## src/rtl/booth_mult_seq.sv

```systemverilog
// Iterative radix-4 Booth multiplier: one Booth digit per clock into a 2*WIDTH-bit accumulator.
// Define BOOTH_SIGNED_EN for two's-complement operands; leave it undefined for unsigned operands.
module booth_mult_seq #(
   parameter int WIDTH = 8
) (
   input  logic               clk,
   input  logic               rst_n,
   input  logic               start,
   input  logic               abort,
   input  logic [WIDTH-1:0]   a,
   input  logic [WIDTH-1:0]   b,
   output logic               ready,
   output logic               done,
   output logic [2*WIDTH-1:0] product
);

`ifdef BOOTH_SIGNED_EN
   localparam bit SIGNED_MODE = 1'b1;
   localparam int DIGITS      = WIDTH / 2;
`else
   localparam bit SIGNED_MODE = 1'b0;
   localparam int DIGITS      = WIDTH / 2 + 1;
`endif

   localparam int PW = 2 * WIDTH;
   localparam int CW = $clog2(DIGITS + 1);

   typedef enum logic [1:0] {
      IDLE = 2'd0,
      CALC = 2'd1,
      DONE = 2'd2
   } state_t;

   state_t          state, state_next;
   logic [PW-1:0]   acc;
   logic [PW-1:0]   a_sh;
   logic [WIDTH+1:0] b_sh;
   logic            b_prev;
   logic [CW-1:0]   cnt;
   logic [PW-1:0]   pp;
   logic [PW-1:0]   sum;
   logic [PW-1:0]   a_ext;
   logic [2:0]      triplet;
   logic            load;
   logic            step;
   logic            last;

   assign ready   = (state != CALC);
   assign done    = (state == DONE);
   assign load    = ready && start;
   assign step    = (state == CALC) && !abort;
   assign last    = (cnt == CW'(DIGITS - 1));
   assign triplet = {b_sh[1:0], b_prev};
   assign a_ext   = SIGNED_MODE ? {{WIDTH{a[WIDTH-1]}}, a} : {{WIDTH{1'b0}}, a};
   assign sum     = acc + pp;

   // a_sh already carries the 2i weight, so the digit only selects +/- 1x or 2x.
   always_comb begin
      pp = '0;
      case (triplet)
         3'b001, 3'b010: pp = a_sh;
         3'b011:         pp = a_sh << 1;
         3'b100:         pp = -(a_sh << 1);
         3'b101, 3'b110: pp = -a_sh;
         default:        pp = '0;
      endcase
   end

   always_ff @(posedge clk or negedge rst_n) begin
      if (!rst_n) begin
         state <= IDLE;
      end else begin
         state <= state_next;
      end
   end

   // Abort is checked before the last-digit test so it wins on the same edge.
   always_comb begin
      state_next = state;
      case (state)
         IDLE: if (start) state_next = CALC;
         CALC: begin
            if (abort)     state_next = IDLE;
            else if (last) state_next = DONE;
         end
         DONE: state_next = start ? CALC : IDLE;
         default: state_next = IDLE;
      endcase
   end

   always_ff @(posedge clk or negedge rst_n) begin
      if (!rst_n) begin
         acc     <= '0;
         a_sh    <= '0;
         b_sh    <= '0;
         b_prev  <= 1'b0;
         cnt     <= '0;
         product <= '0;
      end else if (load) begin
         acc    <= '0;
         a_sh   <= a_ext;
         b_sh   <= {2'b00, b};
         b_prev <= 1'b0;
         cnt    <= '0;
      end else if (step) begin
         acc    <= sum;
         a_sh   <= a_sh << 2;
         b_sh   <= b_sh >> 2;
         b_prev <= b_sh[1];
         cnt    <= cnt + 1'b1;
         if (last) product <= sum;
      end
   end

endmodule

```

## config.mk

```make
export PLATFORM = asap7
export DESIGN_NAME = booth_mult_seq
export DESIGN_NICKNAME = d
export VERILOG_FILES = /design/src/rtl/booth_mult_seq.sv
export SDC_FILE = /design/constraint.sdc
export NUM_CORES = 1
export LEC_CHECK = 0
export BUFFER_PORTS_ARGS = -buffer_cell BUFx2_ASAP7_75t_R
export CELL_PAD_IN_SITES_DETAIL_PLACEMENT = 0
export CELL_PAD_IN_SITES_GLOBAL_PLACEMENT = 1
export CORE_MARGIN = 1
export CORE_UTILIZATION = 53
export CORNER = WC
export DETAILED_ROUTE_END_ITERATION = 7
export HOLD_SLACK_MARGIN = 2.0
export PLACE_DENSITY = 0.95
export SLEW_MARGIN = 20
export SYNTH_ARGS = -nofsm -noshare
export SYNTH_HDL_FRONTEND = slang
export SYNTH_SLANG_ARGS = --single-unit
export TNS_END_PERCENT = 100
```

## constraint.sdc

```tcl
# times in ps, capacitances in fF
create_clock -name clk -period 1105 [get_ports clk]
set_input_delay 110.5 -clock clk [delete_from_list [all_inputs] [get_ports clk]]
set_output_delay 110.5 -clock clk [all_outputs]
set_load 2 [all_outputs]
```

==> results.json, run 1 <==
{
  "ys_warn_count": 1,
  "start_util_pct": 54.5,
  "p_clk_share_pct": 10.3,
  "cap_violations": 0,
  "diodes": 0,
  "maxSlewViolCount": 0,
  "max_slew_margin_pct": 22.5,
  "post-route-util_pct": 60.0,
  "dieArea_sq_um": 186,
  "place_congestion": 0.594,
  "dp_cells": 678,
  "netlist.area_leader.share_pct": 32.8,
  "ys_seq_area_share_pct": 32.8,
  "detailed_place_hpwl_mm": 1.05,
  "synthArstFlopShare_pct": 100,
  "syn_inst": 528,
  "drt_wl_total_mm": 1.42,
  "worstPathRequired_ps": 1170,
  "dr.max_layer_used": "M5",
  "fin_setup_tns_ps": 0,
  "final_cell_mix": "62 x DFFASRHQNx1, 62 x TIEHIx1, 57 x INVx1, 44 x BUFx2, 39 x AO21x1",
  "power.share.sequential_pct": 25.1,
  "cp_top_family": "simple AND/OR/NAND/NOR gates",
  "synth_ff_type": "DFFASRHQNx1",
  "crit_type": "flop to flop",
  "row_count": 42,
  "first_iter_violations": 156,
  "fin_skew_ps": 7.05,
  "hold_viol": 0,
  "worstHoldPathType": "input pin to asynchronous set/reset pin",
  "synth_seq_cells": 62,
  "wl_m3_um": 741,
  "synthesis.area_sq_um": 71.8,
  "startpoint": "a_sh[0]",
  "p_sw_uw": 170,
  "fmax_mhz": 1180,
  "drc": 0,
  "firstDrtPassIters": 4,
  "crit_chain": "AND4x1 -> AND4x1 -> XNOR2x2 -> AO221x1 -> XNOR2x2 -> AOI21x1 -> OA211x2 -> OR3x2 -> NOR3x1 -> OR3x1",
  "grt_max_degree": 37,
  "cts_setup_buffers": 0,
  "wl_m2_um": 511,
  "cts_tree": "built",
  "clockBufferDepth": 2,
  "cts.sinks": 62,
  "wl_per_cell_um": 2.04,
  "portBuffers": 37,
  "yosysTopAreaCell": "DFFASRHQNx1",
  "num_vias": 5255,
  "die_y_um": 13.6,
  "p_int_uw": 221,
  "syn_area_per_cell_sq_um": 0.136,
  "wl_m4_um": 138,
  "synth_area_leaders": "DFFASRHQNx1 33%, XNOR2x2 7.6%, AO21x1 4.8%, OA21x2 4.0%, AO32x1 3.7%",
  "startpoint_type": "flop",
  "cts_max_level": 3,
  "area_delta_synth_final_pct": 10.0,
  "io_pins": 38,
  "fin_cells": 695,
  "nets": 628,
  "r2r_start": "a_sh[0]",
  "power_density_nw_per_um2": 4960,
  "crit_buf_inv": 0,
  "vias_per_cell": 7.56,
  "cp_slowest_cell": "AND4x1",
  "gr-total-overflow": 0,
  "track_usage_pct": 9.76,
  "switching_share_pct": 43.4,
  "setup_viol": 0,
  "clk_pin_slew_ps": 33,
  "yosys.cell_types.count": 42,
  "crit_path_max_incr_delay_ps": 176,
  "cts_root_buffer": "BUFx4",
  "fin_crit_sh_pct": 77.0,
  "end_kind": "flop",
  "post_cts_resized": 0,
  "cts_hold_buf": 0,
  "arrival_ps": 916,
  "leakage_nw": 745,
  "outcome": "completed",
  "fin_crit_ps": 851,
  "pwr-share-comb_pct": 64.6,
  "drive_gt1_share_pct": 31.9,
  "rsz0062_at_grt": "no",
  "grt_pass1_vias": 4786,
  "tightest_slew_ps": 248,
  "clk_latency_ps": 94,
  "grt_pass1_wl_mm": 2.31,
  "vdd_drop_max_mv": 1.38,
  "ant_nets": 0,
  "core_sq_um": 132,
  "die_x_um": 13.6,
  "worstPathMaxFanout": 19,
  "cts_inserted_buffers": 9
}
logic make-up (layout without fill, tap and decap cells):
group	Yosys count	in the layout	synth area share [%]
xor gates and xnor gates	42	42	9.39
AOI/OAI and AO/OA	162	162	27.0
and+or+nand+nor	155	155	20.8
adders and majority gates	10	10	1.93
buffers and inverters	96	118	8.00
other	1	62	0.0610
DFF	62	62	32.8
power by group through the flow:
stage / registers (mW) / logic [mW] / clock network (mW)
after global placement: 0.0989 / 0.249 / 0
final: 0.0984 / 0.253 / 0.0402
after CTS: 0.0983 / 0.252 / 0.0407
after global routing: 0.100 / 0.264 / 0.0422
after detailed placement: 0.0995 / 0.251 / 0
after floorplan: 0.0898 / 0.235 / 0
state kept, by name, summed over array words and instances, names as in the netlist:
signal,cells
b_sh,8
state,2
acc,16
product,16
a_sh,16
b_prev,1
cnt,3
cell type report:
cell class | count | area, sq um
Tap cell | 84 | 2.45
Inverter | 57 | 2.49
Fill cell | 703 | 52.7
Sequential cell | 62 | 23.5
Multi-Input combinational cell | 369 | 42.5
Timing Repair Buffer | 46 | 3.57
Clock buffer | 13 | 1.57
Clock inverter | 2 | 0.160
Tie cell | 62 | 2.71
stage by stage:
stage	total power [mW]	hold slack, ps	worst slack, ps	area, sq um
6_report	0.391	26.3	254	78.9
5_1_grt	0.406	23.8	234	78.9
4_1_cts	0.391	24.7	264	78.6
3_5_place_dp	0.351	92.5	265	76.9
3_3_place_gp	0.348	92.9	274	76.9
2_1_floorplan	0.325	82.3	394	74.4
worst register-to-register path, stage delays in order, from the launching register on:
cell         delay, ps
DFFASRHQNx1        161
AND4x1             177
AND4x1             109
XNOR2x2             62
AO221x1             52
XNOR2x2             59
AOI21x1             24
OA211x2             63
OR3x2               67
NOR3x1              23
OR3x1               29
layer usage:
layer,GRT usage [%],vias to the layer above
M7,0,-
M2,22.0,2946
M4,3.02,26
M5,2.40,0
M6,0,0
M3,20.2,307
M1,-,1976
final timing paths:
kind / depth (start not counted) / slack (ps) / to
max reg2reg: 10 / 254 / acc[15]
min reg2reg: 1 / 93 / acc[8]
max: 10 / 254 / acc[15]
min in group clk: 2 / 51 / b_sh[6]
max in group asynchronous: 4 / 869 / a_sh[4]
min: 1 / 26 / product[8]
cell usage after synthesis, types with 6 or more instances:
master / count
NOR2x1: 13
AO21x1: 39
OAI21x1: 10
OR2x2: 14
OA21x2: 28
AND3x1: 19
AND2x2: 20
BUFx2: 35
INVx1: 57
DFFASRHQNx1: 62
NAND2x1: 28
OR4x1: 11
XOR2x2: 8
OAI22x1: 12
MAJx2: 9
AO22x1: 12
AND4x1: 7
OR3x1: 23
AOI21x1: 7
OA211x2: 6
XNOR2x2: 34
AO32x1: 23
NAND3x1: 7
Note: power is estimated with default switching activity, not from simulation.
==> inputs of run 2 (changes only) <==
--- a/config.mk
+++ b/config.mk
@@ -9,11 +9,11 @@
 export CELL_PAD_IN_SITES_DETAIL_PLACEMENT = 0
 export CELL_PAD_IN_SITES_GLOBAL_PLACEMENT = 1
 export CORE_MARGIN = 1
-export CORE_UTILIZATION = 53
+export CORE_UTILIZATION = 50
 export CORNER = WC
 export DETAILED_ROUTE_END_ITERATION = 7
 export HOLD_SLACK_MARGIN = 2.0
-export PLACE_DENSITY = 0.95
+export PLACE_DENSITY = 0.92
 export SLEW_MARGIN = 20
 export SYNTH_ARGS = -nofsm -noshare
 export SYNTH_HDL_FRONTEND = slang
==> constraint.sdc (replaced) <==
# times in ps, capacitances in fF
create_clock -name clk -period 880 [get_ports clk]
set_input_delay 88 -clock clk [delete_from_list [all_inputs] [get_ports clk]]
set_output_delay 88 -clock clk [all_outputs]
set_load 2 [all_outputs]
==> results.json, run 2 (same netlist as run 1, synthesis figures left out) <==
{
  "start_util_pct": 50.6,
  "cap_violations": 0,
  "power_uw": 489,
  "switching_share_pct": 43.1,
  "drc": 0,
  "tightest_slew_ps": 207,
  "fin_skew_ps": 6.33,
  "crit_buf_inv": 1,
  "place_ws_ps": 105,
  "cts_max_level": 3,
  "first_iter_violations": 69,
  "crit_type": "flop to flop",
  "vias_per_cell": 7.46,
  "finalWorstSetupSlack_ps": 99.8,
  "portBuffers": 37,
  "fin_crit_ps": 780,
  "timing.hold.ws_ps": 11.5,
  "top_regs": "a_sh x16, acc x16, product x16",
  "power_density_nw_per_um2": 6200,
  "r2r_start": "a_sh[3]",
  "row_count": 44,
  "rsz0062_at_grt": "no",
  "reg2regPathDepth": 11,
  "cp_slowest_cell": "DFFASRHQNx1",
  "crit_top_cell": "OA21x2",
  "clockBufferDepth": 2,
  "power.share.sequential_pct": 24.8,
  "cp_top_family": "compound AO/OA/AOI/OAI gates",
  "fin_crit_sh_pct": 88.7,
  "critical_path_depth": 11,
  "p_sw_uw": 211,
  "crit_path_max_incr_delay_ps": 133,
  "gr-total-overflow": 0,
  "post_cts_resized": 0,
  "crit_chain": "AND4x1 -> BUFx2 -> OR5x1 -> OA221x2 -> OA22x2 -> AO32x1 -> OA31x2 -> OA21x2 -> OA211x2 -> XNOR2x2 -> OA21x2",
  "detailed_place_hpwl_mm": 1.06,
  "startpoint": "a_sh[3]",
  "end_kind": "flop",
  "multi_input_area_sq_um": 42.5,
  "setup_viol": 0,
  "track_usage_pct": 9.01,
  "drive_gt1_share_pct": 31.9,
  "grt_pass1_vias": 4751,
  "worstHoldPathType": "input pin to asynchronous set/reset pin",
  "reg2reg_slack_ps": 100,
  "maxSlewViolCount": 0,
  "cts_root_buffer": "BUFx4",
  "p_int_uw": 278,
  "place_congestion": 0.539,
  "nets": 630,
  "cts_hold_buf": 0,
  "cts.sinks": 62,
  "final_cell_mix": "62 x DFFASRHQNx1, 62 x TIEHIx1, 57 x INVx1, 48 x BUFx2, 39 x AO21x1",
  "io_pins": 38,
  "fillers": 736,
  "clk_latency_ps": 91,
  "worstPathMaxFanout": 11,
  "vdd_drop_max_mv": 1.38,
  "pwr-share-comb_pct": 65.5,
  "cts_inserted_buffers": 9,
  "die_y_um": 14.0,
  "diodes": 0,
  "dp_cells": 686,
  "leakage_nw": 741,
  "ant_nets": 0,
  "p_clk_share_pct": 9.7,
  "clk_pin_slew_ps": 31,
  "fin_setup_tns_ps": 0,
  "fin_cells": 699,
  "grt_pass1_wl_mm": 2.26,
  "worstPathRequired_ps": 944,
  "outcome": "completed",
  "regArea_sq_um": 23.5,
  "dieArea_sq_um": 195,
  "cts_tree": "built",
  "num_vias": 5215,
  "die_x_um": 14.0,
  "cts_setup_buffers": 0,
  "arrival_ps": 844,
  "drt_wl_total_mm": 1.39,
  "max_slew_margin_pct": 35.3,
  "wl_per_cell_um": 1.99,
  "firstDrtPassIters": 4,
  "dpl-instance-area_sq_um": 77.3,
  "post-route-util_pct": 55.6,
  "grt_max_degree": 33,
  "area_delta_synth_final_pct": 9.89,
  "core_sq_um": 142,
  "startpoint_type": "flop",
  "stdcell_area_sq_um": 78.9,
  "hold_viol": 0,
  "fmax_mhz": 1280
}
[run 2: cell types whose count changed in the layout (fill, tap and decap cells not counted), sizes merged]
cell | previous run | this run
BUF | 59 | 61
INV | 59 | 57
[run 2: worst register-to-register path, stage by stage, from the launching register on]
cell	delay, ps
DFFASRHQNx1	133
AND4x1	92
BUFx2	73
OR5x1	76
OA221x2	53
OA22x2	44
AO32x1	56
OA31x2	43
OA21x2	49
OA211x2	60
XNOR2x2	47
OA21x2	29
[run 2: final timing paths]
path,to
max,product[12]
min,product[12]
max reg2reg,product[12]
min reg2reg,product[15]
max in group asynchronous,b_sh[0]
min in group clk,b_sh[6]
[run 2: area by class of cell]
class,count,share of cell area (%)
inverters,57,3.16
multi-input cells,369,53.9
well taps,88,3.25
clock buffers,13,2.03
repair buffers,48,4.46
flip-flops and latches,62,29.8
tie cells,62,3.44
[run 2: per-layer routing]
layer / wire (um) / track usage [%] / vias up
M5: 29 / 2.71 / 0
M3: 700 / 18.1 / 286
M6: 0 / 0 / 0
M7: 0 / 0 / -
M1: - / - / 1978
M2: 531 / 20.3 / 2925
M4: 130 / 2.76 / 26
[run 2: power by group through the flow]
stage          clock network [mW]  logic, mW  registers, mW
2_1_floorplan                   0      0.295          0.113
3_3_place_gp                    0      0.316          0.121
3_5_place_dp                    0      0.319          0.122
4_1_cts                    0.0483      0.320          0.121
5_1_grt                    0.0504      0.335          0.123
6_report                   0.0476      0.320          0.121
